==> src/rtl/vga_bounce_pattern_gen.sv <==
// vga_bounce_pattern_gen
//   Pixel source that feeds the VGA timing generator's 24-bit Data input.
//   It draws colour bars, a one-pixel white border around the active area, and a solid
//   box that bounces around the active area. The box moves at most once per FRAME_DIV
//   frames, and the frame boundary is the falling edge of vga_vs.
//   The output is registered, so data at clock t+1 reflects pix_* at clock t.
//
//   Optional build macro: GRID_OVERLAY_EN. When it is defined, pixels on every 32nd
//   column or row turn grey (808080). The grid sits below the box and the border and
//   above the bars.
//
// Ports
//   sys_clk     in   1   pixel clock
//   rst_n       in   1   asynchronous, active-low reset
//   vga_vs      in   1   vertical sync, active-low pulse
//   pix_de      in   1   active-area enable
//   pix_x       in   12  active-area column
//   pix_y       in   12  active-area row
//   pause       in   1   freezes box motion; drawing continues
//   data        out  24  pixel colour {R,G,B}
//   frame_tick  out  1   one-clock pulse per vga_vs falling edge
//
// Direction encoding (per axis)
//   state   | meaning
//   DIR_FWD | moving toward larger coordinates (RIGHT / DOWN)
//   DIR_REV | moving toward zero (LEFT / UP)

module vga_bounce_pattern_gen #(
    parameter int          H_ACT     = 640,
    parameter int          V_ACT     = 480,
    parameter int          BOX_W     = 64,
    parameter int          BOX_H     = 48,
    parameter int          STEP      = 2,
    parameter int          FRAME_DIV = 1,
    parameter logic [23:0] BOX_COLOR = 24'hFFFF00
) (
    input  logic        sys_clk,
    input  logic        rst_n,
    input  logic        vga_vs,
    input  logic        pix_de,
    input  logic [11:0] pix_x,
    input  logic [11:0] pix_y,
    input  logic        pause,
    output logic [23:0] data,
    output logic        frame_tick
);

    typedef enum logic {DIR_FWD = 1'b0, DIR_REV = 1'b1} dir_t;

    localparam int              FCW       = (FRAME_DIV > 1) ? $clog2(FRAME_DIV) : 1;
    localparam logic [FCW-1:0]  FCNT_LAST = FCW'(FRAME_DIV - 1);
    localparam logic [12:0]     X_MAX     = 13'(H_ACT - BOX_W);
    localparam logic [12:0]     Y_MAX     = 13'(V_ACT - BOX_H);
    localparam logic [12:0]     STEP13    = 13'(STEP);
    localparam int              BAR_W     = H_ACT / 8;

    logic           vs_q, vs_d;
    logic           frame_tick_q, frame_tick_d;
    logic [FCW-1:0] frame_cnt_q, frame_cnt_d;
    logic [11:0]    box_x_q, box_x_d, box_y_q, box_y_d;
    dir_t           dir_x_q, dir_x_d, dir_y_q, dir_y_d;
    logic [23:0]    data_q, data_d;

    logic           move;
    logic [12:0]    x_sum, y_sum;
    logic [12:0]    box_x_end, box_y_end;
    logic           in_box, on_border;
    logic [2:0]     bar_idx;
    logic [23:0]    bar_color;

    // Frame detect, frame divider and box motion.
    always_comb begin
        vs_d         = vga_vs;
        frame_tick_d = vs_q & ~vga_vs;
        frame_cnt_d  = frame_cnt_q;
        box_x_d      = box_x_q;
        box_y_d      = box_y_q;
        dir_x_d      = dir_x_q;
        dir_y_d      = dir_y_q;
        x_sum        = {1'b0, box_x_q} + STEP13;
        y_sum        = {1'b0, box_y_q} + STEP13;
        move         = frame_tick_q && (frame_cnt_q == FCNT_LAST);

        // The divider keeps counting while paused so that the move cadence does not drift.
        if (frame_tick_q) begin
            frame_cnt_d = (frame_cnt_q == FCNT_LAST) ? '0 : frame_cnt_q + 1'b1;
        end

        if (move && !pause) begin
            // The edge is clamped rather than overshot, so the box never leaves the active area.
            if (dir_x_q == DIR_FWD) begin
                if (x_sum >= X_MAX) begin
                    box_x_d = X_MAX[11:0];
                    dir_x_d = DIR_REV;
                end else begin
                    box_x_d = x_sum[11:0];
                end
            end else begin
                if ({1'b0, box_x_q} <= STEP13) begin
                    box_x_d = '0;
                    dir_x_d = DIR_FWD;
                end else begin
                    box_x_d = box_x_q - STEP13[11:0];
                end
            end

            if (dir_y_q == DIR_FWD) begin
                if (y_sum >= Y_MAX) begin
                    box_y_d = Y_MAX[11:0];
                    dir_y_d = DIR_REV;
                end else begin
                    box_y_d = y_sum[11:0];
                end
            end else begin
                if ({1'b0, box_y_q} <= STEP13) begin
                    box_y_d = '0;
                    dir_y_d = DIR_FWD;
                end else begin
                    box_y_d = box_y_q - STEP13[11:0];
                end
            end
        end
    end

    // Pixel colour selection.
    always_comb begin
        box_x_end = {1'b0, box_x_q} + 13'(BOX_W);
        box_y_end = {1'b0, box_y_q} + 13'(BOX_H);
        in_box    = (pix_x >= box_x_q) && ({1'b0, pix_x} < box_x_end) &&
                    (pix_y >= box_y_q) && ({1'b0, pix_y} < box_y_end);
        on_border = (pix_x == 12'd0) || (pix_x == 12'(H_ACT - 1)) ||
                    (pix_y == 12'd0) || (pix_y == 12'(V_ACT - 1));

        // The bar index comes from threshold compares, which avoids a divider.
        bar_idx = 3'd0;
        for (int k = 1; k < 8; k++) begin
            if (pix_x >= 12'(k * BAR_W)) bar_idx = 3'(k);
        end

        case (bar_idx)
            3'd0:    bar_color = 24'hFFFFFF;
            3'd1:    bar_color = 24'hFFFF00;
            3'd2:    bar_color = 24'h00FFFF;
            3'd3:    bar_color = 24'h00FF00;
            3'd4:    bar_color = 24'hFF00FF;
            3'd5:    bar_color = 24'hFF0000;
            3'd6:    bar_color = 24'h0000FF;
            default: bar_color = 24'h000000;
        endcase

        if (!pix_de)        data_d = 24'h000000;
        else if (in_box)    data_d = BOX_COLOR;
        else if (on_border) data_d = 24'hFFFFFF;
`ifdef GRID_OVERLAY_EN
        else if ((pix_x[4:0] == 5'd0) || (pix_y[4:0] == 5'd0)) data_d = 24'h808080;
`endif
        else                data_d = bar_color;
    end

    always_ff @(posedge sys_clk or negedge rst_n) begin
        if (!rst_n) begin
            vs_q         <= 1'b1;
            frame_tick_q <= 1'b0;
            frame_cnt_q  <= '0;
            box_x_q      <= '0;
            box_y_q      <= '0;
            dir_x_q      <= DIR_FWD;
            dir_y_q      <= DIR_FWD;
            data_q       <= '0;
        end else begin
            vs_q         <= vs_d;
            frame_tick_q <= frame_tick_d;
            frame_cnt_q  <= frame_cnt_d;
            box_x_q      <= box_x_d;
            box_y_q      <= box_y_d;
            dir_x_q      <= dir_x_d;
            dir_y_q      <= dir_y_d;
            data_q       <= data_d;
        end
    end

    assign data       = data_q;
    assign frame_tick = frame_tick_q;

endmodule

==> config.mk <==
export PLATFORM = ihp-sg13g2
export DESIGN_NAME = vga_bounce_pattern_gen
export DESIGN_NICKNAME = d
export VERILOG_FILES = /design/src/rtl/vga_bounce_pattern_gen.sv
export SDC_FILE = /design/constraint.sdc
export NUM_CORES = 1
export LEC_CHECK = 0
export ABC_AREA = 1
export CORE_MARGIN = 22
export CORE_UTILIZATION = 55
export DETAILED_ROUTE_END_ITERATION = 8
export DONT_BUFFER_PORTS = 1
export PLACE_DENSITY = 0.78
export SLEW_MARGIN = 20
export SYNTH_ARGS = -nofsm -noshare
export SYNTH_HDL_FRONTEND = slang
export SYNTH_SLANG_ARGS = --single-unit
==> constraint.sdc <==
create_clock -name sys_clk -period 2.3 [get_ports sys_clk]
set_clock_uncertainty 0.15 [all_clocks]
set_input_delay 0.46 -clock sys_clk [delete_from_list [all_inputs] [get_ports sys_clk]]
set_output_delay 0.46 -clock sys_clk [all_outputs]
set_load 0.01 [all_outputs]
==> After elaboration in Yosys (flattened, before gate mapping) <==
Index checks and enable logic that the tools add are counted.
{ "totals": {"out_inout_bits": 25, "in_bits": 29, "elab_cells": 77, "reg_bits": 53} }
{ "op_classes": {"addsub": 7, "eq_ne": 8, "reduce_logical": 12, "n_mux": 24, "order_cmp": 15, "bitwise_logic": 3} }
{ "ops": {"columns": ["op", "count"], "rows": [
  ["$pmux 24 s7", 1],
  ["$mux 12", 6],
  ["$mux 24", 3],
  ["$ge 12x9->1 const B", 3],
  ["$add 12x2->13 const B", 2],
  ["$lt 12x13->1", 2],
  ["$ge 12x12->1", 2],
  ["$ge 12x8->1 const B", 2],
  ["$le 12x2->1 const B", 2],
  ["$logic_not 12->1", 2],
  ["$sub 12x2->12 const B", 2],
  ["$mux 3", 6],
  ["$add 12x6->13 const B", 1],
  ["$add 12x7->13 const B", 1],
  ["$ge 13x10->1 const B", 1],
  ["$ge 13x9->1 const B", 1],
  ["$eq 12x10->1 const B", 1],
  ["$eq 12x9->1 const B", 1],
  ["$ge 12x10->1 const B", 1],
  ["$ge 12x7->1 const B", 1],
  ["$eq 3x3->1 const B", 3],
  ["$mux 1", 8],
  ["$eq 3x2->1 const B", 2],
  ["$logic_and 1x1->1", 5],
  ["other kinds (7)", 10]
]} }

==> Longest topological paths before layout <==
Gate-level depths: netlist of the first run.
{ "depth": {"ltp_word": 13, "depth_mapped": 18, "ltp_nobuf": 18} }

==> Worst setup path after synthesis of the first run <==
OpenSTA, ideal clock, no wires.
{ "synth_timing": {"kind": "input to register", "startpoint": "in pix_x[6]", "endpoint": "reg data_q[22] (netlist: data[22])", "slack_ps": 791, "t_arrival_ps": 1237, "required_ps": 2027, "path_stages": 9, "cell_sequence": "buf_1 -> nand2_1 -> nor2_1 -> nand4_1 -> o21ai_1 -> inv_1 -> o21ai_1 -> a21oi_1 -> a21oi_1"} }
{ "synth_via": {"elab_chain_len": 13} }
{ "synth_lines": {"columns": ["element", "line", "rtl"], "rows": [
  ["start, declared", "41", "input logic [11:0] pix_x,"],
  ["$ge 12x7->1", "137", "if (pix_x >= 12'(k * BAR_W)) bar_idx = 3'(k);"],
  ["$mux 1", "137", null],
  ["$mux 3 (6 in a row)", "137", null],
  ["$eq 3x3->1 (tied with other cells)", "140", "case (bar_idx)"],
  ["$pmux 24 s7", "140", null],
  ["$mux 24", "153", "else if (on_border) data_d = 24'hFFFFFF;"],
  ["$mux 24 (*)", "152", "else if (in_box) data_d = BOX_COLOR;"],
  ["$mux 24 (*)", "151", "if (!pix_de) data_d = 24'h000000;"],
  ["end signal, assigned", "178", "data_q <= data_d;"],
  ["end, declared", "62", "logic [23:0] data_q, data_d;"]
]} }
Mark *: on every way between the ends. The rest lies on a longest branch, timed or not.
A chain may end at the register's enable or synchronous reset.

==> Final worst setup path of the first run <==
{ "layout_timing": {"startpoint": "reg box_y_q[4]", "endpoint": "reg data_q[7] (netlist: data[7])"} }
{ "layout_via": {"elab_chain_len": 5} }
{ "layout_lines": {"columns": ["element", "line", "rtl"], "rows": [
  ["start, declared", "60", "logic [11:0] box_x_q, box_x_d, box_y_q, box_y_d;"],
  ["start signal, assigned", "175", "box_y_q <= box_y_d;"],
  ["$add 12x6->13 / $ge 12x12->1 (equally long branches)", "128, 130", null],
  ["$lt 12x13->1 / $logic_and 1x1->1 (equally long branches)", "130, 129", null],
  ["$logic_and 1x1->1 (*)", "130", "(pix_y >= box_y_q) && ({1'b0, pix_y} < box_y_end);"],
  ["$mux 24 (*)", "152", null],
  ["$mux 24 (*)", "151", null]
]} }
Marked as above.

==> results of run 1 <==
[synth_stat cells]
master,n,area share [%]
xnor2_1,19,5.2
nand3_1,23,3.9
dfrbpq_1,29,27
a21oi_1,31,5.3
buf_8,3,1.3
nor2b_1,6,1.0
nand2_1,90,12
a221oi_1,1,0.27
nand2b_1,9,1.5
o21ai_1,32,5.5
inv_2,3,0.41
nand2b_2,1,0.27
nand3b_1,1,0.24
nor2_2,8,1.6
buf_1,28,3.8
and3_1,1,0.24
buf_4,4,1.1
xor2_1,2,0.55
nor3_1,18,3.1
nand4_1,9,1.8
inv_4,1,0.20
nor2_1,65,8.9
buf_2,2,0.34
a22oi_1,22,4.5
nor2b_2,1,0.24
and2_1,3,0.51
a21o_1,1,0.24
nor4_1,6,1.2
nand2_2,7,1.4
inv_1,62,6.3
[path summary, 6_finish.rpt]
check,slack [ps],end,cells after the start,start
max in group asynchronous,1790,data[7],0,rst_n
setup reg to reg,480,data[7],16,box_y_q[4]
hold / removal,80,frame_tick,1,vs_q
min in group asynchronous,180,box_y_q[4],0,rst_n
hold reg to reg,80,frame_tick,1,vs_q
setup / recovery,480,data[7],16,box_y_q[4]
[worst register-to-register path: cells and delay by family, from the launching register on]
family,cells,stage delay (ps)
AO/OA/AOI/OAI,1,90
buffers and inverters,1,160
flip-flops,1,230
AND/OR/NAND/NOR,14,1070
[power groups by stage]
| stage | clock network [mW] | logic (mW) | registers (mW) |
|---|---|---|---|
| final | 0.277 | 0.844 | 0.983 |
| after global routing | 0.299 | 0.942 | 1.00 |
| after CTS | 0.282 | 0.831 | 0.983 |
| after detailed placement | 0 | 0.826 | 0.990 |
| after global placement | 0 | 0.801 | 0.988 |
| after floorplan | 0 | 0.818 | 0.916 |
[logic make-up (layout without fill, tap and decap cells)]
logic type | after synthesis | after routing
XOR/XNOR | 21 | 21
AND/OR/NAND/NOR | 248 | 248
buffers and inverters | 103 | 86
AO/OA/AOI/OAI | 87 | 87
flip-flops | 29 | 29
[layout make-up]
type                    count  area [um^2]  area share [%]
clock buffers               9          131            2.52
clock inverters             3         16.3           0.315
inverters                  66          370            7.15
multi-input cells         356         3180            61.5
flip-flops and latches     29         1420            27.4
repair buffers              8         58.1            1.12
[state kept, by name (all words and copies together) (netlist names)]
signal and flops:
dir_y_q 1, frame_tick 1, vs_q 1, dir_x_q 1, box_x_q 11, box_y_q 11
data 3
[metrics by stage]
| stage | setup WS (ps) | total power [mW] | hold slack [ps] | instances |
|---|---|---|---|---|
| 2_1_floorplan | 791 | 1.73 | 63.9 | 488 |
| 3_3_place_gp | 627 | 1.79 | 70.4 | 459 |
| 3_5_place_dp | 523 | 1.82 | 74.0 | 459 |
| 4_1_cts | 504 | 2.10 | 85.4 | 471 |
| 5_1_grt | 324 | 2.24 | 93.2 | 471 |
| 6_report | 480 | 2.10 | 83.1 | 471 |
[metal layers]
layer / global-route usage (%) / vias up / routed length [um]
Metal1: - / 1555 / -
Metal2: 17.5 / 1277 / 5300
Metal3: 11.0 / 56 / 4400
Metal4: 0.0234 / 6 / 217
Metal5: 0 / - / 10
==> out/qor.yml, run 1 <==
run_status:
  status: "finished clean"
synthesis:
  synth_seq_area_share_pct: 26.7
  synth-simple-area-share_pct: 38.3
  yosys_warnings: 1
  synth.net_count: 517
  synth_compound_area_share_pct: 15.7
  synth-xor-area-share_pct: 5.73
  syn_area_mm2: 0.00532
  synth_seq_cells: 29
  synth_comb_area_leader: "simple AND/OR/NAND/NOR gates"
  avgSynthCellArea_um2: 10.9
  syn_inst: 488
  post_synth_num_cell_types: 30
  synthMuxAreaShare_pct: 0
floorplan:
  core-area_mm2: 0.00925
  die_width_um: 142
  row_count: 25
  die_y_um: 142
  taps: 0
  dieArea_mm2: 0.0203
  initial_core_util_pct: 57.5
  io_pins: 54
route:
  num_vias: 2894
  postRouteAntennaNets: 0
  dr.pass1.iters: 4
  wl_per_cell_um: 21.1
  vias_per_cell: 6.14
  drc: 0
  drtIter0Drc: 174
  drt-total-wl_um: 9930
grt:
  grt_max_degree: 30
  grtUsageTotal_pct: 6.93
  grt_overflow: 0
  grt_pass1_vias: 2822
  grt_pass1_wl_um: 16000
  antenna_found_initial: 0
clock_tree:
  cts_buffers: 9
  clk_latency_ps: 230
  cts_tree: "done"
  htreeDepth: 3
  cts_root_buf: "buf_4"
  clk_pin_slew_ps: 40
  hold_buffers: 0
  postCtsSetupRepairBufs: 0
  cts_resized: 0
  clockBufferDepth: 2
  clkSinkCount: 29
power_and_ir_drop:
  pwr-share-seq_pct: 46.7
  pwr_density_cell_mw_per_mm2: 406
  p_sw_mw: 0.770
  p_clk_share_pct: 13.1
  comb_power_share_pct: 40.1
  intPower_mw: 1.33
  peakVddDrop_mv: 5.48
  p_leak_nw: 268
  swShare_pct: 36.6
layout:
  mostFrequentLayoutCell: "nand2_1"
  drive_above_1_share_pct: 6.37
  layout_common_cells: "nand2_1, inv_1, nor2_1"
  fin_util_pct: 56.0
  nets: 499
  syn2layout_area_growth_pct: -2.73
  post-route-cell-area_mm2: 0.00518
  insertedDiodeCount: 0
  nFillCells: 567
setup_path:
  max_stage_delay_ps: 230
  path_buf_inv: 1
  crit_family: "simple AND/OR/NAND/NOR gates"
  required_ps: 2250
  worst-setup-path-type: "reg -> reg"
  cpMostUsedCell: "nand2_1"
  arrival_ps: 1770
  start_kind: "flip-flop"
  critical_path.max_fanout: 6
  cp_slowest_cell: "dfrbpq_1"
  critPathCaptureType: "flip-flop"
  crit_path_cell_trace: "buf_1, nor2_1, nor2b_1, nand2_1, nand2_1, a21oi_1, nor2_1, nor2b_1, nand2_1, nand2_1, nand2_1, nand2_1, nor2b_1, nand2_1, nand2_1, nor2_1"
hold_path:
  hp-class: "reg -> reg"
place:
  gp_congestion: 0.496
  dp_hpwl_um: 8040
  place_area_mm2: 0.00503
  io_buffer_count: 0
timing:
  fin_crit_ps: 1820
  setup-tns-final_ps: 0
  slew_violations: 0
  rsz0062_at_grt: "false"
  fmax_mhz: 550
  layout_worst_path_cycle_share_pct: 79.1
  finalHoldViolations: 0
  max-slew-margin-rel_pct: 86.5
  setup_violations: 0
  fanout_violations: 0
  worst_pin_slew_ps: 339
flow_run:
  maxCapViolations: 0
No activity file was read; power rests on OpenSTA's default activity.
==> run 2: changes to the inputs <==
--- a/config.mk
+++ b/config.mk
@@ -10,7 +10,7 @@
 export CORE_UTILIZATION = 55
 export DETAILED_ROUTE_END_ITERATION = 8
 export DONT_BUFFER_PORTS = 1
-export PLACE_DENSITY = 0.78
+export PLACE_DENSITY = 0.81
 export SLEW_MARGIN = 20
 export SYNTH_ARGS = -nofsm -noshare
 export SYNTH_HDL_FRONTEND = slang
==> constraint.sdc (replaced) <==
create_clock -name sys_clk -period 1.61 [get_ports sys_clk]
set_clock_uncertainty 0.15 [all_clocks]
set_input_delay 0.322 -clock sys_clk [delete_from_list [all_inputs] [get_ports sys_clk]]
set_output_delay 0.322 -clock sys_clk [all_outputs]
set_load 0.01 [all_outputs]
==> run 2 against run 1 <==
Compared with the run above: hold slack got worse by 46 ps; routed wire length increased by 7.0%; core utilization increased by 3.9 points; maximum frequency increased by 16%; register-to-register slack got worse by 440 ps; non-clock buffer count increased by 34; global-route usage increased by 0.18 points; die area unchanged; critical path type unchanged.
==> out/qor.yml, run 2 (synthesis results as in run 1) <==
run_status:
  status: "finished clean"
timing:
  fmax_mhz: 636  # +16%
  fanout_violations: 0  # unchanged
  worst_pin_slew_ps: 340  # +0.688 ps
  fin_crit_ps: 1570  # -248 ps
  slew_violations: 0  # unchanged
  finalHoldViolations: 0  # unchanged
  setup_violations: 0  # unchanged
  rsz0062_at_grt: "true"
  finalHoldWorstSlack_ps: 37.3  # -45.9 ps
  layout_worst_path_cycle_share_pct: 97.7  # +19 points
  max-slew-margin-rel_pct: 86.4  # about the same
place:
  io_buffer_count: 0  # unchanged
  gp_congestion: 0.491  # -0.97%
  dp_hpwl_um: 8220  # +2.2%
setup_path:
  worst-setup-path-type: "reg -> reg"
  arrival_ps: 1510  # -260 ps
  crit_path_cell_trace: "nand2_2, nor2_2, nand3_1, nor2_2, nand2_2, a21oi_2, o21ai_1, nor2b_2, nand3b_1, nand2_1, nand3_1, o21ai_1"
  required_ps: 1550  # -700 ps
  path_buf_inv: 0  # -1
  start_kind: "flip-flop"
  max_stage_delay_ps: 200  # -30 ps
  crit_family: "simple AND/OR/NAND/NOR gates"
  cp_slowest_cell: "dfrbpq_2"
  critPathCaptureType: "flip-flop"
  critical_path.max_fanout: 4  # -2
power_and_ir_drop:
  peakVddDrop_mv: 6.17  # +13%
  p_leak_nw: 252  # -5.9%
  pwr_density_cell_mw_per_mm2: 574  # +41%
  finalPower_mw: 3.18  # +51%
layout:
  mostFrequentLayoutCell: "nand2_1"
  syn2layout_area_growth_pct: 4.06
  layout_common_cells: "nand2_1, inv_1, nor2_1"
  nets: 533  # +6.8%
  nFillCells: 526  # -7.2%
  drive_above_1_share_pct: 12.1  # +5.7 points
  insertedDiodeCount: 0  # unchanged
route:
  vias_per_cell: 6.18  # +0.58%
  num_vias: 3121  # +7.8%
  dr.pass1.iters: 5  # +1
  drtIter0Drc: 247  # +42%
  drc: 0  # unchanged
  wl_per_cell_um: 21.0  # -0.19%
  postRouteAntennaNets: 0  # unchanged
  drt-total-wl_um: 10600  # +7.0%
grt:
  grt_max_degree: 30  # unchanged
  metal2_usage_pct: 17.7  # +0.26 points
  antenna_found_initial: 0  # unchanged
  grt_overflow: 0  # unchanged
  grt_pass1_vias: 2935  # +4.0%
  global_route.peak_usage_layer: "Metal2"
  use_metal3_pct: 11.3  # +0.30 points
  grt_pass1_wl_um: 16500  # +2.8%
  grtUsageTotal_pct: 7.11  # +0.18 points
  use_metal4_pct: 0.211  # +0.19 points
floorplan:
  die_width_um: 142  # unchanged
  die_y_um: 142  # unchanged
  row_count: 25  # unchanged
  core-area_mm2: 0.00925  # unchanged
  dieArea_mm2: 0.0203  # unchanged
  initial_core_util_pct: 57.5  # unchanged
  taps: 0  # unchanged
  io_pins: 54  # unchanged
clock_tree:
  cts_tree: "done"
  clockBufferDepth: 2  # unchanged
  htreeDepth: 3  # unchanged
  cts_buffers: 9  # unchanged
  clkSinkCount: 29  # unchanged
  cts_root_buf: "buf_4"
  clk_latency_ps: 220  # about the same
  clk_pin_slew_ps: 40  # about the same
hold_path:
  hp-class: "in -> reg"
flow_run:
  maxCapViolations: 0  # unchanged
==> run 2: cell types whose count changed in the layout (fill, tap and decap cells not counted), moves of 5 or more <==
cell      before  now
nor2_2         8   13
dfrbpq_1      29   23
inv_1         65   60
dfrbpq_2       0    6
buf_1          8   36
nor2_1        65   60
inv_2          3    8
==> run 2: cell type report <==
cell class	instances	area, um^2	area share, %
flip-flops and latches	29	1430	25.8
clock buffers	9	131	2.36
repair buffers	42	328	5.93
inverters	66	379	6.85
clock inverters	3	16.3	0.295
multi-input cells	356	3250	58.7
==> run 2: where the power goes <==
part	internal, mW	switching, mW	total (mW)
Clock	0.210	0.182	0.392
Combinational	0.564	0.844	1.41
Sequential	1.24	0.145	1.38
==> run 2: metrics by stage <==
step	setup WS [ps]	utilization [%]	cell area, um^2	setup TNS [ps]	instances
after floorplan	152	-	5320	0	488
after global placement	32.6	55.6	5150	0	475
after detailed placement	26.0	55.6	5150	0	475
after CTS	7.26	57.4	5310	0	488
after global routing	-95.8	59.9	5540	-525	505
final	37.8	59.9	5540	0	505
==> run 2: metal layers <==
metal	up-vias	routed length [um]	share of wire, %
Metal1	1617	-	-
Metal2	1381	5440	51
Metal3	117	4550	43
Metal4	6	616	5.8
Metal5	-	20	0.19
==> run 2: what timing repair did <==
item | CTS | global route
setup buffers | 0 | 17
pin swaps | 1 | 13
endpoints found under the hold margin | 2 | 0
setup endpoints to repair | 1 | 23
gates resized for setup | 0 | 31
hold buffers | 1 | 0
==> run 2: final timing paths <==
check / startpoint / endpoint / slack (ps) / depth (start not counted)
max: box_y_q[1] / box_y_q[1] / 40 / 12
min: pix_de / data[7] / 40 / 2
max reg2reg: box_y_q[1] / box_y_q[1] / 40 / 12
min reg2reg: vs_q / frame_tick / 90 / 1
max in group asynchronous: rst_n / data[15] / 1230 / 0
min in group asynchronous: rst_n / box_y_q[5] / 50 / 0
==> run 3: changes to the inputs <==
--- a/config.mk
+++ b/config.mk
@@ -7,10 +7,10 @@
 export LEC_CHECK = 0
 export ABC_AREA = 1
 export CORE_MARGIN = 22
-export CORE_UTILIZATION = 55
+export CORE_UTILIZATION = 30
 export DETAILED_ROUTE_END_ITERATION = 8
 export DONT_BUFFER_PORTS = 1
-export PLACE_DENSITY = 0.81
+export PLACE_DENSITY = 0.52
 export SLEW_MARGIN = 20
 export SYNTH_ARGS = -nofsm -noshare
 export SYNTH_HDL_FRONTEND = slang
==> run 3 against run 2 <==
Compared with the run above: design area grew 2.4%; first-iteration DRC count shrank 36%; flip-flop and latch count is the same; worst setup slack gained 68 ps; critical path type unchanged; register-to-register slack gained 70 ps; sequential share of layout area shrank 0.57 points; die area grew 55%; sequential power is essentially flat.
==> out/qor.yml, run 3 (synthesis results as in run 1) <==
setup_path:
  critPathCaptureType: "flip-flop"
  required_ps: 1550  # about the same
  crit_family: "simple AND/OR/NAND/NOR gates"
  arrival_ps: 1450  # -60 ps
  start_kind: "flip-flop"
  crit_path_cell_trace: "nand4_1, nor2_2, nand2_2, nor2b_2, a21oi_2, nand4_1, nand2b_2, nand2_2, nand2b_1, nand2_1, o21ai_1"
  critical_path.max_fanout: 5  # +1
  path_buf_inv: 0  # unchanged
  cp_slowest_cell: "dfrbpq_2"
  max_stage_delay_ps: 210  # about the same
  worst-setup-path-type: "reg -> reg"
route:
  wl_metal3_um: 5180  # +14%
  postRouteAntennaNets: 0  # unchanged
  wl_per_cell_um: 22.3  # +6.1%
  metal2Wirelength_um: 5900  # +8.4%
  dr.pass1.iters: 4  # -1
  drt-total-wl_um: 11500  # +8.4%
  wl_metal4_um: 438  # -29%
  num_vias: 3050  # -2.3%
  drtIter0Drc: 158  # -36%
  vias_per_cell: 5.91  # -4.4%
  drc: 0  # unchanged
timing:
  fanout_violations: 0  # unchanged
  fmax_mhz: 665  # +4.5%
  worst_pin_slew_ps: 362  # +21.4 ps
  rsz0062_at_grt: "true"
  slew_violations: 0  # unchanged
  setup_violations: 0  # unchanged
  finalHoldViolations: 0  # unchanged
  finalHoldWorstSlack_ps: 39.3  # +2.01 ps
  layout_worst_path_cycle_share_pct: 93.5  # -4.2 points
  fin_crit_ps: 1500  # -67.6 ps
  setup-tns-final_ps: 0  # unchanged
  max-slew-margin-rel_pct: 85.6  # -0.85 points
grt:
  grt_pass1_vias: 3034  # +3.4%
  grt_pass1_wl_um: 18200  # +10%
  grtUsageTotal_pct: 5.01  # -2.1 points
  grt_max_degree: 30  # unchanged
  antenna_found_initial: 0  # unchanged
  grt_overflow: 0  # unchanged
layout:
  mostFrequentLayoutCell: "nand2_1"
  insertedDiodeCount: 0  # unchanged
  nFillCells: 1227  # +130%
  multi_input_area_mm2: 0.00328  # +0.95%
  syn2layout_area_growth_pct: 6.54
  post-route-cell-area_mm2: 0.00567  # +2.4%
  drive_above_1_share_pct: 14.0  # +1.9 points
  final_cells: 516  # +2.2%
  layout_common_cells: "nand2_1, inv_1, nor2_1"
  nets: 544  # +2.1%
  register_area_mm2: 0.00143  # +0.13%
power_and_ir_drop:
  peakVddDrop_mv: 7.45  # +21%
  pwr_density_cell_mw_per_mm2: 583  # +1.5%
  finalPower_mw: 3.31  # +3.9%
  p_leak_nw: 754  # +200%
clock_tree:
  cts_tree: "done"
  clk_pin_slew_ps: 40  # about the same
  cts_root_buf: "buf_4"
  clkSinkCount: 29  # unchanged
  cts_buffers: 9  # unchanged
  clockBufferDepth: 2  # unchanged
  clk_latency_ps: 220  # about the same
  htreeDepth: 3  # unchanged
run_status:
  status: "finished clean"
floorplan:
  die_y_um: 177  # +24%
  core-area_mm2: 0.0176  # +90%
  row_count: 35  # +40%
  taps: 0  # unchanged
  die_width_um: 177  # +24%
  initial_core_util_pct: 30.3  # -27 points
  io_pins: 54  # unchanged
  dieArea_mm2: 0.0314  # +55%
place:
  dp_cells: 493  # +3.8%
  place_area_mm2: 0.00529  # +2.7%
  io_buffer_count: 0  # unchanged
  gp_congestion: 0.494  # +0.63%
  dp_hpwl_um: 9160  # +11%
hold_path:
  hp-class: "in -> reg"
flow_run:
  maxCapViolations: 0  # unchanged
run 3: metal layers:
layer,vias up,share of wire [%],global-route usage (%)
Metal5,-,0,0
Metal4,0,3.8,0.175
Metal3,60,45,8.39
Metal2,1346,51,11.9
Metal1,1644,-,-
run 3: repair_timing:
action / 4_1_cts / 5_1_grt
setup buffers: 0 / 10
setup endpoints to repair: 0 / 22
gates resized for setup: 0 / 39
hold buffers: 1 / 0
endpoints found under the hold margin: 2 / 0
run 3: power by group:
group / internal [mW] / switching, mW
sequential: 1.24 / 0.123
clock: 0.210 / 0.192
combinational: 0.643 / 0.900
total: 2.09 / 1.22
run 3: final timing paths:
path | from | end | slack [ps] | depth (start not counted)
worst max-delay path | box_x_q[1] | box_x_q[2] | 110 | 11
max in group asynchronous | rst_n | box_y_q[10] | 1230 | 0
worst min register to register | vs_q | frame_tick | 80 | 1
min in group asynchronous | rst_n | box_x_q[4] | 50 | 0
worst min-delay path | pix_de | data[7] | 40 | 2
worst max register to register | box_x_q[1] | box_x_q[2] | 110 | 11
run 3: layout make-up:
type                            count  share of cell area, %
Inverter                           66                   6.59
Clock inverter                      3                  0.288
Multi-Input combinational cell    356                   57.9
Sequential cell                    29                   25.3
Timing Repair Buffer               53                   7.65
Clock buffer                        9                   2.30
run 3: per-stage QoR:
stage	util (%)	worst slack, ps
after floorplan	-	152
after global placement	30.1	34.1
after detailed placement	30.1	29.7
after CTS	31.0	12.4
after global routing	32.2	-40.6
final	32.2	105
